===== src/rtl/int_div_issue_queue_if.sv =====
// rtl/int_div_issue_queue_if.sv - dispatch, divider and writeback signal bundle for int_div_issue_queue
interface int_div_issue_queue_if #(
    parameter int n     = 32,
    parameter int TAG_W = 5
);
    logic             flush;
    logic             valid_in;
    logic             ready_out;
    logic [1:0]       op;
    logic [n-1:0]     a;
    logic [n-1:0]     b;
    logic [TAG_W-1:0] tag_in;
    logic             div_valid;
    logic             div_ready;
    logic [1:0]       div_op;
    logic [n-1:0]     div_a;
    logic [n-1:0]     div_b;
    logic             div_res_valid;
    logic             div_res_ready;
    logic [n-1:0]     div_y;
    logic             wb_valid;
    logic             wb_ready;
    logic [TAG_W-1:0] wb_tag;
    logic [n-1:0]     wb_data;

    modport master (
        output flush, valid_in, op, a, b, tag_in, div_ready, div_res_valid, div_y, wb_ready,
        input  ready_out, div_valid, div_op, div_a, div_b, div_res_ready, wb_valid, wb_tag, wb_data
    );

    modport slave (
        input  flush, valid_in, op, a, b, tag_in, div_ready, div_res_valid, div_y, wb_ready,
        output ready_out, div_valid, div_op, div_a, div_b, div_res_ready, wb_valid, wb_tag, wb_data
    );
endinterface


===== src/rtl/int_div_issue_queue.sv =====
// rtl/int_div_issue_queue.sv - in-order divide issue queue with tagged writeback; INT_DIV_ISSUE_BYPASS_EN enables empty-queue bypass
module int_div_issue_queue #(
    parameter int n         = 32,
    parameter int DEPTH     = 4,
    parameter int TAG_W     = 5,
    parameter int IFQ_DEPTH = 2
) (
    input  logic clk,
    input  logic reset,
    int_div_issue_queue_if.slave bus
);
    localparam int AW = $clog2(DEPTH);
    localparam int IW = $clog2(IFQ_DEPTH);

    typedef struct packed {
        logic [1:0]       op;
        logic [n-1:0]     a;
        logic [n-1:0]     b;
        logic [TAG_W-1:0] tag;
    } req_t;

    req_t                 rq_mem [DEPTH];
    logic [AW:0]          rq_wr;
    logic [AW:0]          rq_rd;
    logic [TAG_W-1:0]     ifq_tag [IFQ_DEPTH];
    logic [IFQ_DEPTH-1:0] ifq_kill;
    logic [IW:0]          ifq_wr;
    logic [IW:0]          ifq_rd;

    logic rq_empty, rq_full, ifq_empty, ifq_full;
    logic rq_push, rq_pop, issue, ifq_pop, head_killed, issue_ok;
    req_t req_in, rq_head, issue_req;
`ifdef INT_DIV_ISSUE_BYPASS_EN
    logic bypass;
`endif

    always_comb begin
        rq_empty  = (rq_wr == rq_rd);
        rq_full   = (rq_wr[AW] != rq_rd[AW]) && (rq_wr[AW-1:0] == rq_rd[AW-1:0]);
        ifq_empty = (ifq_wr == ifq_rd);
        ifq_full  = (ifq_wr[IW] != ifq_rd[IW]) && (ifq_wr[IW-1:0] == ifq_rd[IW-1:0]);
        req_in    = {bus.op, bus.a, bus.b, bus.tag_in};
        rq_head   = rq_mem[rq_rd[AW-1:0]];
        issue_ok  = !reset && !bus.flush && !ifq_full;

        bus.ready_out = !reset && !rq_full && !bus.flush;
`ifdef INT_DIV_ISSUE_BYPASS_EN
        // An empty queue lets the incoming request go straight to the divider.
        bypass        = issue_ok && rq_empty;
        bus.div_valid = issue_ok && (rq_empty ? bus.valid_in : 1'b1);
        issue_req     = bypass ? req_in : rq_head;
        issue         = bus.div_valid && bus.div_ready;
        rq_push       = bus.valid_in && bus.ready_out && !(bypass && bus.div_ready);
        rq_pop        = issue && !bypass;
`else
        bus.div_valid = issue_ok && !rq_empty;
        issue_req     = rq_head;
        issue         = bus.div_valid && bus.div_ready;
        rq_push       = bus.valid_in && bus.ready_out;
        rq_pop        = issue;
`endif
        bus.div_op = issue_req.op;
        bus.div_a  = issue_req.a;
        bus.div_b  = issue_req.b;

        // A result arriving during flush belongs to a request being killed.
        head_killed       = bus.flush || ifq_kill[ifq_rd[IW-1:0]];
        bus.wb_valid      = !reset && bus.div_res_valid && !ifq_empty && !head_killed;
        bus.wb_tag        = ifq_tag[ifq_rd[IW-1:0]];
        bus.wb_data       = bus.div_y;
        bus.div_res_ready = !reset && (head_killed || bus.wb_ready);
        ifq_pop           = bus.div_res_valid && bus.div_res_ready && !ifq_empty;
    end

    always_ff @(posedge clk) begin
        if (reset) begin
            rq_wr    <= '0;
            rq_rd    <= '0;
            ifq_wr   <= '0;
            ifq_rd   <= '0;
            ifq_kill <= '0;
            for (int i = 0; i < DEPTH; i++) rq_mem[i] <= '0;
            for (int i = 0; i < IFQ_DEPTH; i++) ifq_tag[i] <= '0;
        end else begin
            if (bus.flush) begin
                rq_wr <= '0;
                rq_rd <= '0;
            end else begin
                if (rq_push) begin
                    rq_mem[rq_wr[AW-1:0]] <= req_in;
                    rq_wr                 <= rq_wr + (AW+1)'(1);
                end
                if (rq_pop) rq_rd <= rq_rd + (AW+1)'(1);
            end
            if (issue) begin
                ifq_tag[ifq_wr[IW-1:0]] <= issue_req.tag;
                ifq_wr                  <= ifq_wr + (IW+1)'(1);
            end
            if (ifq_pop) ifq_rd <= ifq_rd + (IW+1)'(1);
            // Issue never coincides with flush, so the two kill updates are exclusive.
            if (bus.flush) ifq_kill <= '1;
            else if (issue) ifq_kill[ifq_wr[IW-1:0]] <= 1'b0;
        end
    end

    res_needs_issue: assert property (@(posedge clk) disable iff (reset) !(bus.div_res_valid && ifq_empty));
endmodule

===== src/flat_wrapper.sv =====
// flat-port wrapper written by rule: the top's interface ports become plain ports
module int_div_issue_queue_flat 
#(
    parameter int n         = 32,
    parameter int DEPTH     = 4,
    parameter int TAG_W     = 5,
    parameter int IFQ_DEPTH = 2
)
  (clk, reset, bus_flush, bus_valid_in, bus_op, bus_a, bus_b, bus_tag_in, bus_div_ready, bus_div_res_valid, bus_div_y, bus_wb_ready, bus_ready_out, bus_div_valid, bus_div_op, bus_div_a, bus_div_b, bus_div_res_ready, bus_wb_valid, bus_wb_tag, bus_wb_data);
  int_div_issue_queue_if #(.n(n), .TAG_W(TAG_W)) bus_i ();
  input  logic clk;
  input  logic reset;
  input wire logic [$bits(bus_i.flush)-1:0] bus_flush;
  input wire logic [$bits(bus_i.valid_in)-1:0] bus_valid_in;
  input wire logic [$bits(bus_i.op)-1:0] bus_op;
  input wire logic [$bits(bus_i.a)-1:0] bus_a;
  input wire logic [$bits(bus_i.b)-1:0] bus_b;
  input wire logic [$bits(bus_i.tag_in)-1:0] bus_tag_in;
  input wire logic [$bits(bus_i.div_ready)-1:0] bus_div_ready;
  input wire logic [$bits(bus_i.div_res_valid)-1:0] bus_div_res_valid;
  input wire logic [$bits(bus_i.div_y)-1:0] bus_div_y;
  input wire logic [$bits(bus_i.wb_ready)-1:0] bus_wb_ready;
  output wire logic [$bits(bus_i.ready_out)-1:0] bus_ready_out;
  output wire logic [$bits(bus_i.div_valid)-1:0] bus_div_valid;
  output wire logic [$bits(bus_i.div_op)-1:0] bus_div_op;
  output wire logic [$bits(bus_i.div_a)-1:0] bus_div_a;
  output wire logic [$bits(bus_i.div_b)-1:0] bus_div_b;
  output wire logic [$bits(bus_i.div_res_ready)-1:0] bus_div_res_ready;
  output wire logic [$bits(bus_i.wb_valid)-1:0] bus_wb_valid;
  output wire logic [$bits(bus_i.wb_tag)-1:0] bus_wb_tag;
  output wire logic [$bits(bus_i.wb_data)-1:0] bus_wb_data;
  assign bus_i.flush = bus_flush;
  assign bus_i.valid_in = bus_valid_in;
  assign bus_i.op = bus_op;
  assign bus_i.a = bus_a;
  assign bus_i.b = bus_b;
  assign bus_i.tag_in = bus_tag_in;
  assign bus_i.div_ready = bus_div_ready;
  assign bus_i.div_res_valid = bus_div_res_valid;
  assign bus_i.div_y = bus_div_y;
  assign bus_i.wb_ready = bus_wb_ready;
  assign bus_ready_out = bus_i.ready_out;
  assign bus_div_valid = bus_i.div_valid;
  assign bus_div_op = bus_i.div_op;
  assign bus_div_a = bus_i.div_a;
  assign bus_div_b = bus_i.div_b;
  assign bus_div_res_ready = bus_i.div_res_ready;
  assign bus_wb_valid = bus_i.wb_valid;
  assign bus_wb_tag = bus_i.wb_tag;
  assign bus_wb_data = bus_i.wb_data;
  int_div_issue_queue #(.n(n), .DEPTH(DEPTH), .TAG_W(TAG_W), .IFQ_DEPTH(IFQ_DEPTH)) u_core (.clk(clk), .reset(reset), .bus(bus_i));
endmodule

===== config.mk =====
export PLATFORM = ihp-sg13g2
export DESIGN_NAME = int_div_issue_queue_flat
export DESIGN_NICKNAME = d
export VERILOG_FILES = /design/src/rtl/int_div_issue_queue_if.sv /design/src/rtl/int_div_issue_queue.sv /design/src/flat_wrapper.sv
export SDC_FILE = /design/constraint.sdc
export NUM_CORES = 1
export LEC_CHECK = 0
export ABC_AREA = 1
export BUFFER_PORTS_ARGS = -buffer_cell sg13g2_buf_1
export CAP_MARGIN = 30
export CORE_MARGIN = 20
export CORE_UTILIZATION = 40
export CTS_CLUSTER_SIZE = 7
export DETAILED_ROUTE_END_ITERATION = 6
export GPL_ROUTABILITY_DRIVEN = 0
export PLACE_DENSITY_LB_ADDON = 0.08
export SYNTH_ARGS = -nofsm -noshare
export SYNTH_HDL_FRONTEND = slang
export SYNTH_SLANG_ARGS = --single-unit
export TNS_END_PERCENT = 30

===== constraint.sdc =====
create_clock -name clk -period 1.3 [get_ports clk]
set_input_delay 0.13 -clock clk [delete_from_list [all_inputs] [get_ports clk]]
set_output_delay 0.13 -clock clk [all_outputs]
set_load 0.02 [all_outputs]

==> impl_metrics.ini, run 1 <==
[global_routing]
antenna_found_initial = 0
grt_usage = 0.0904
grt_pass1_vias = 15400
grt-ovfl-total = 0
busiest_layer = Metal2
metal4_usage = 0.000302
grt_pass1_wl_um = 107000
use_metal2 = 0.213
grt_max_degree = 9
gr-usage-metal3 = 0.154

[sta]
drv_slew = 0
min_period_ns = 1.32
skew_ns = 0.0112
worst_pin_slew_ns = 0.259
relSlewSlack = 0.897
hold_ws_ns = 0.0231
rsz0062_at_grt = yes
fin_crit_sh = 1.01
drv_fanout = 0
hold_viol = 0
setup_slack_ns = -0.0175
finalSetupViolCount = 13
timing.fmax_mhz = 759

[yosys]
ys_seq_area_frac = 0.501
synth_seq_cells = 309
ys.warnings.count = 1
syn_area_per_cell_um2 = 15.2
synth_area_um2 = 30200
yosysUniqueCellTypes = 26
syn-instance-count = 1993

[clocking]
cts-root-buf = buf_8
clock_latency_ns = 0.34
cts_sinks = 309
cts_buffer_depth = 3
clk_pin_slew_ns = 0.03
numCtsBuffers = 54
h-tree-depth = 3
cts_tree = built

[worst_setup_path]
worstPathRequired_ns = 1.17
cp_top_family = buffers and inverters
crit_path_start_kind = flip-flop
r2r-end = u_core.rq_mem[3][14]
worst-setup-path-type = reg2out
critPathBufInv = 5
cpMostUsedCell = buf_16
cp_cell_sequence = inv_4 > buf_16 > buf_16 > buf_16 > a21oi_2 > a22oi_1 > buf_2
r2r_cells = 10
worstSetupPathDepth = 7
cp.arrival_ns = 1.19
slowest_delay_ns = 0.25
critPathMaxFanout = 5
crit_slowest_cell = dfrbpq_2
worst_setup_path_end_kind = output port
reg2reg_slack_ns = 0.01
worstReg2RegStart = u_core.rq_wr[2]

[pwr]
power_leakage_nw = 2450
power_per_cell_area_nw_per_um2 = 595
max-vdd-ir-drop_mv = 15.1
power_mw = 23.5

[run_status]
status = complete, but fails checks
violations = setup timing

[min_path]
holdPathStages = 3
min_path_type = in2reg
min_from = bus_a[21]
whs_endpoint = u_core.rq_mem[2][58]

[floorplan]
start_util = 0.405
n_tap_cell = 0
core_region_area_um2 = 74700
num_rows = 72
dieWidth_um = 315
die_height_um = 315
ios = 217
dieArea_um2 = 99200

[route]
vias = 14700
wl_um = 69000
wire_per_inst_um = 26.4
drt_iter0_drc = 636
drt_first_pass_iters = 4
postRouteAntennaNets = 0
vias_per_cell = 5.61
drc = 0

[layout]
final_area_um2 = 39400
fill_cells = 4331
multi_input_area_um2 = 12200
ff_latch_area_um2 = 15100
n_antenna_cell = 0
final_nets = 2719
drive_gt1_frac = 0.176
syn2layout_area_growth_pct = 30.5
utilization = 0.528

[placement]
portBuffers = 152
place_ws_ns = -0.231
place_area_um2 = 34100
dp_hpwl_um = 53200

[job]
cap_violations = 0
metal layers:
| metal | vias up | part of all wire | routed length [um] |
|---|---|---|---|
| Metal5 | - | 0 | 0 |
| Metal4 | 0 | 0.015 | 1060 |
| Metal3 | 176 | 0.46 | 31800 |
| Metal2 | 6653 | 0.52 | 36100 |
| Metal1 | 7828 | - | - |
synthesized netlist by cell type:
| cell type | n | share of area |
|---|---|---|
| nand2b_1 | 1 | 0.00030 |
| nor2_1 | 10 | 0.0024 |
| nand4_1 | 6 | 0.0022 |
| and2_1 | 2 | 0.00060 |
| buf_16 | 13 | 0.020 |
| a21oi_2 | 1 | 0.00048 |
| dfrbpq_1 | 309 | 0.50 |
| inv_16 | 1 | 0.0011 |
| inv_4 | 1 | 0.00036 |
| mux2_1 | 5 | 0.0030 |
| inv_2 | 2 | 0.00048 |
| and3_1 | 1 | 0.00042 |
| xor2_1 | 6 | 0.0029 |
| nand3_1 | 517 | 0.16 |
| a21oi_1 | 151 | 0.045 |
| buf_1 | 184 | 0.044 |
| a22oi_1 | 71 | 0.025 |
| xnor2_1 | 7 | 0.0034 |
| buf_8 | 23 | 0.018 |
| nor2b_1 | 72 | 0.022 |
| nor2_2 | 1 | 0.00036 |
| tiehi | 1 | 0.00024 |
| inv_1 | 11 | 0.0020 |
| buf_4 | 16 | 0.0077 |
| buf_2 | 47 | 0.014 |
| nand2_1 | 534 | 0.13 |
timing repair:
action                                  in CTS  in global routing
pin swaps                                   43                 46
resized for setup                          267                133
endpoints found under the hold margin       48                  5
setup buffers                                8                 18
hold buffers                                26                  4
endpoints found under the setup margin     189                318
registers in the layout (all words and copies together), names as in the netlist, named ones only:
register / flops
u_core.ifq_kill: 2
u_core.ifq_rd: 2
u_core.ifq_tag: 10
u_core.ifq_wr: 2
u_core.rq_mem: 284
u_core.rq_rd: 3
u_core.rq_wr: 3
stage by stage:
| step | TNS, ns | instances |
|---|---|---|
| 6_report | -0.118 | 2612 |
| 5_1_grt | -12.87 | 2612 |
| 4_1_cts | -2.69 | 2590 |
| 3_5_place_dp | -14.37 | 2498 |
| 3_3_place_gp | -0.00382 | 2494 |
| 2_1_floorplan | 0 | 2301 |
cells by family after synthesis:
family | count (synthesis) | share of synthesized area
and+or+nand+nor | 1144 | 0.311
DFF | 309 | 0.501
buffers and inverters | 298 | 0.107
AOI/OAI and AO/OA | 223 | 0.0713
xor gates and xnor gates | 13 | 0.00624
muxes | 5 | 0.00300
other | 1 | 0.000240
layout make-up:
class | count | share of cell area
Sequential cell | 309 | 0.384
Multi-Input combinational cell | 1385 | 0.310
Timing Repair Buffer | 535 | 0.184
Clock buffer | 58 | 0.0617
Tie cell | 309 | 0.0569
Inverter | 15 | 0.00322
Clock inverter | 1 | 0.000138
power by group:
part	switching (mW)	internal (mW)
Clock	3.05	5.95
Combinational	0.716	0.506
Sequential	0.0797	13.1
worst register-to-register path, delay by kind of cell (launching register included):
kind / cells / stage delay (ns)
flops: 1 / 0.21
buf+inv: 4 / 0.45
xor+xnor: 1 / 0.12
simple gates: 5 / 0.38
worst max path at each step:
stage | end | slack, ns
6_report | bus_div_b[3] | -0.02
5_1_grt | bus_div_b[27] | -0.14
4_1_cts | bus_div_a[17] | -0.07
3_5_place_dp | u_core.rq_mem[0][6] | -0.23
3_3_place_gp | u_core.rq_mem[3][18] | -0.004
2_1_floorplan | u_core.rq_mem[0][0] | 0.17
placed cells by master, fill, tap and decap left out:
cell type and count:
a21oi_1 84, a21oi_2 68, a22oi_1 71, and2_2 2, and3_1 1, buf_1 193, buf_16 72, buf_2 141
buf_4 50, buf_8 107, dfrbpq_1 304, dfrbpq_2 5, dlygate4sd3_1 30, inv_1 10, inv_16 1, inv_2 3
inv_4 2, mux2_1 5, nand2_1 529, nand2_2 5, nand2b_1 1, nand3_1 517, nand4_1 6, nor2_1 9
nor2_2 2, nor2b_1 71, nor2b_2 1, tiehi 309, xnor2_1 7, xor2_1 6
Note: power is estimated with default switching activity, not from simulation.
==> inputs of run 2 (changes only) <==
--- a/config.mk
+++ b/config.mk
@@ -9,10 +9,11 @@
 export BUFFER_PORTS_ARGS = -buffer_cell sg13g2_buf_1
 export CAP_MARGIN = 30
 export CORE_MARGIN = 20
-export CORE_UTILIZATION = 40
+export CORE_UTILIZATION = 55
 export CTS_CLUSTER_SIZE = 7
 export DETAILED_ROUTE_END_ITERATION = 6
 export GPL_ROUTABILITY_DRIVEN = 0
+export GPL_TIMING_DRIVEN = 0
 export PLACE_DENSITY_LB_ADDON = 0.08
 export SYNTH_ARGS = -nofsm -noshare
 export SYNTH_HDL_FRONTEND = slang
==> impl_metrics.ini, run 2 (synthesis gave the netlist of run 1 again) <==
[clocking]
cts_buffer_depth = 3
clk_pin_slew_ns = 0.02
h-tree-depth = 3
clock_latency_ns = 0.32
numCtsBuffers = 54
cts_tree = built
cts_sinks = 309
cts-root-buf = buf_8

[run_status]
status = complete, but fails checks
violations = setup timing

[worst_setup_path]
cp_top_family = buffers and inverters
cp_cell_sequence = buf_8 > buf_1 > buf_4 > a21oi_2 > a22oi_1 > buf_2
crit_path_start_kind = flip-flop
slowest_delay_ns = 0.20
crit_slowest_cell = dfrbpq_2
worstPathRequired_ns = 1.17
worst-setup-path-type = reg2out
cp.arrival_ns = 1.33
critPathMaxFanout = 8
critPathBufInv = 4
worst_setup_path_end_kind = output port

[sta]
worst_pin_slew_ns = 0.274
setup_slack_ns = -0.165
fin_crit_sh = 1.13
min_period_ns = 1.46
skew_ns = 0.00517
finalSetupViolCount = 306
timing.fmax_mhz = 683
rsz0062_at_grt = yes
hold_viol = 0
hold_ws_ns = 0.0271
drv_fanout = 0
relSlewSlack = 0.891
drv_slew = 0

[layout]
drive_gt1_frac = 0.180
layout_commonest_cell = nand3_1
largest_reg_flops = 284
syn2layout_area_growth_pct = 38.0
final_nets = 2793
top_register = u_core.rq_mem
n_antenna_cell = 0
final_cell_mix = nand3_1 (517), nand2_1 (496), tiehi (309)
top_regs = u_core.rq_mem (284), u_core.ifq_tag (10)

[route]
drc = 0
vias_per_cell = 6.12
drt_iter0_drc = 1317
drt_first_pass_iters = 7
postRouteAntennaNets = 0
wl_um = 84900
vias = 16400
wire_per_inst_um = 31.6

[pwr]
max-vdd-ir-drop_mv = 11.4
intPower_mw = 19.8
power_switching_mw = 3.99
p_comb_frac = 0.065
power_leakage_nw = 1150
power_mw = 23.8
clkPwrFrac = 0.378
p_sw_frac = 0.168
power_per_cell_area_nw_per_um2 = 569
sequentialPowerShare = 0.557

[floorplan]
ios = 217
dieArea_um2 = 75300
die_height_um = 274
core_region_area_um2 = 54000
num_rows = 61
start_util = 0.560
n_tap_cell = 0
dieWidth_um = 274

[min_path]
min_path_type = in2reg

[global_routing]
grt-ovfl-total = 0
grt_max_degree = 9
grt_pass1_vias = 16200
grt_pass1_wl_um = 124000
grt_usage = 0.143
antenna_found_initial = 0

[job]
cap_violations = 0

[placement]
dp_hpwl_um = 62500
portBuffers = 182
[run 2: what timing repair did]
| action | CTS | global route |
|---|---|---|
| endpoints found under the hold margin | 18 | 4 |
| setup endpoints to repair | 363 | 352 |
| resized for setup | 555 | 82 |
| pin swaps | 85 | 54 |
| hold buffers | 10 | 4 |
| setup buffers | 17 | 8 |
[run 2: per-layer routing]
| metal | track usage | part of all wire | wire [um] |
|---|---|---|---|
| Metal5 | 0 | 0.0016 | 140 |
| Metal4 | 0.00789 | 0.081 | 6900 |
| Metal3 | 0.221 | 0.43 | 36100 |
| Metal2 | 0.357 | 0.49 | 41700 |
[run 2: cell type report]
cell class,instances,area [um2]
Timing Repair Buffer,390,5830
Clock inverter,1,5.44
Clock buffer,58,2430
Inverter,15,145
Sequential cell,309,15100
Multi-Input combinational cell,1385,12200
Tie cell,309,2240
Fill cell,2203,12300
Buffer,219,3690
[run 2: worst paths after layout]
path                        start                    to  slack, ns  depth (start not counted)
max                     flip-flop         bus_div_a[17]      -0.16                          6
min                      bus_a[4]  u_core.rq_mem[1][41]       0.03                          3
max reg2reg       u_core.rq_rd[1]  u_core.rq_mem[1][16]      -0.14                         12
min reg2reg  u_core.rq_mem[0][22]  u_core.rq_mem[0][22]       0.29                          2
[run 2: power groups by stage]
stage | sequential, mW | combinational [mW] | clock [mW]
after floorplan | 13.3 | 0.772 | 0
after global placement | 13.3 | 1.16 | 0
after detailed placement | 13.3 | 1.25 | 0
after CTS | 13.2 | 1.47 | 8.96
after global routing | 13.2 | 1.65 | 9.30
final | 13.2 | 1.54 | 8.99
[run 2: through the flow]
stage / TNS (ns) / setup slack (ns) / std cells / utilization / instance area, um2
2_1_floorplan: 0 / 0.173 / 2301 / - / 32500
3_3_place_gp: -38.28 / -0.318 / 2483 / 0.626 / 33800
3_5_place_dp: -202.78 / -0.860 / 2652 / 0.648 / 35000
4_1_cts: -28.88 / -0.163 / 2677 / 0.761 / 41100
5_1_grt: -51.03 / -0.259 / 2686 / 0.773 / 41700
6_report: -19.91 / -0.165 / 2686 / 0.773 / 41700
[run 2: worst reg2reg max path: stages (launching register included)]
cell and delay, ns:
dfrbpq_1 0.21, xnor2_1 0.12, nand3_1 0.05, buf_4 0.11, nand3_1 0.12, buf_8 0.14
inv_16 0.04, buf_16 0.07, buf_1 0.10, buf_16 0.09, buf_4 0.11, nand3_1 0.09
nand2_1 0.06
==> inputs of run 3 (changes only) <==
--- a/config.mk
+++ b/config.mk
@@ -15,6 +15,7 @@
 export GPL_ROUTABILITY_DRIVEN = 0
 export GPL_TIMING_DRIVEN = 0
 export PLACE_DENSITY_LB_ADDON = 0.08
+export SETUP_SLACK_MARGIN = 0.3
 export SYNTH_ARGS = -nofsm -noshare
 export SYNTH_HDL_FRONTEND = slang
 export SYNTH_SLANG_ARGS = --single-unit
==> impl_metrics.ini, run 3 (synthesis gave the netlist of run 1 again) <==
[run_status]
status = complete, but fails checks
violations = setup timing

[floorplan]
dieArea_um2 = 75300
die_height_um = 274
core_region_area_um2 = 54000
num_rows = 61
n_tap_cell = 0
start_util = 0.560
dieWidth_um = 274
ios = 217

[sta]
drv_slew = 0
finalSetupViolCount = 349
relSlewSlack = 0.885
skew_ns = 0.00806
setup_slack_ns = -0.270
min_period_ns = 1.57
timing.fmax_mhz = 637
fin_crit_sh = 1.21
rsz0062_at_grt = yes
tns_ns = -54.00
drv_fanout = 0
hold_viol = 0
worst_pin_slew_ns = 0.289

[worst_setup_path]
slowest_delay_ns = 0.23
cpMostUsedCell = buf_16
cp.arrival_ns = 1.77
cp_cell_sequence = buf_8 > xnor2_1 > nand3_1 > buf_4 > nand3_1 > buf_8 > inv_16 > buf_16 > buf_16 > buf_16 > buf_16 > buf_1 > nand3_1 > nand2_1
crit_path_start_kind = flip-flop
critPathMaxFanout = 8
worst_setup_path_end_kind = flip-flop
worst-setup-path-type = reg2reg
worstPathRequired_ns = 1.50
crit_slowest_cell = nand3_1

[layout]
top_regs = u_core.rq_mem (284), u_core.ifq_tag (10)
largest_reg_flops = 284
final_nets = 2880
drive_gt1_frac = 0.227
layout_commonest_cell = nand3_1
utilization = 0.812
instances_no_fill = 2773
syn2layout_area_growth_pct = 45.0
n_antenna_cell = 0
final_cell_mix = nand3_1 (517), nand2_1 (472), tiehi (309)
top_register = u_core.rq_mem

[global_routing]
grt_pass1_vias = 16300
grt_pass1_wl_um = 125000
antenna_found_initial = 0
grt_max_degree = 9
grt-ovfl-total = 0
grt_usage = 0.144

[job]
cap_violations = 0

[pwr]
max-vdd-ir-drop_mv = 16.0
power_mw = 24.0
power_leakage_nw = 1080
power_per_cell_area_nw_per_um2 = 547

[placement]
portBuffers = 182
dp_hpwl_um = 63200
dp.cells = 2652

[route]
wire_per_inst_um = 32.5
vias = 17200
drc = 0
drt_iter0_drc = 1257
vias_per_cell = 6.20
postRouteAntennaNets = 0
drt_first_pass_iters = 5
wl_um = 90200

[clocking]
cts-root-buf = buf_8
cts_sinks = 309
cts_tree = built
clock_latency_ns = 0.33
h-tree-depth = 3
cts_buffer_depth = 3
clk_pin_slew_ns = 0.03
numCtsBuffers = 54

[min_path]
min_path_type = in2reg
run 3: cell type report:
class	instances	area, um2
clock inverters	1	5.44
repair buffers	413	6840
multi-input cells	1385	12600
fillers	2007	10200
inverters	15	171
flip-flops and latches	309	15200
plain buffers	283	4430
clock buffers	58	2430
tie cells	309	2240
run 3: critical path, delay by kind of cell, from the launching register on:
kind                      cells  cell delay (ns)
DFF                           1             0.18
and+or+nand+nor               4             0.43
buffers and inverters         9             0.73
xor gates and xnor gates      1             0.10
run 3: per-stage QoR:
step                      instance area, um2  worst slack [ns]  hold WS (ns)
after CTS                              41300            -0.257      0.000930
after floorplan                        32500             0.174         0.231
final                                  43800            -0.270        0.0294
after detailed placement               35000             -1.10         0.283
after global routing                   43800            -0.369       0.00625
after global placement                 33800            -0.322         0.280
run 3: repair_timing:
action,4_1_cts,5_1_grt
setup buffers,21,27
setup endpoints to repair,379,383
resized for setup,510,338
hold buffers,14,0
pin swaps,78,119
endpoints found under the hold margin,27,0
run 3: worst paths after layout:
path	startpoint	endpoint	slack [ns]	depth (start not counted)
min reg2reg	u_core.rq_mem[2][41]	u_core.rq_mem[2][41]	0.29	2
min	bus_a[8]	u_core.rq_mem[0][45]	0.03	3
max	u_core.rq_wr[1]	u_core.rq_mem[0][59]	-0.27	14
max reg2reg	u_core.rq_wr[1]	u_core.rq_mem[0][59]	-0.27	14
run 3: per-layer routing:
| metal | wire length, um | part of all wire | global-route usage |
|---|---|---|---|
| Metal3 | 37400 | 0.41 | 0.222 |
| Metal4 | 8230 | 0.091 | 0.0145 |
| Metal2 | 44200 | 0.49 | 0.354 |
| Metal5 | 332 | 0.0037 | 0 |
run 3: where the power goes:
group	switching, mW	internal, mW
Sequential	0.0868	13.2
Clock	3.01	5.95
Combinational	0.938	0.830
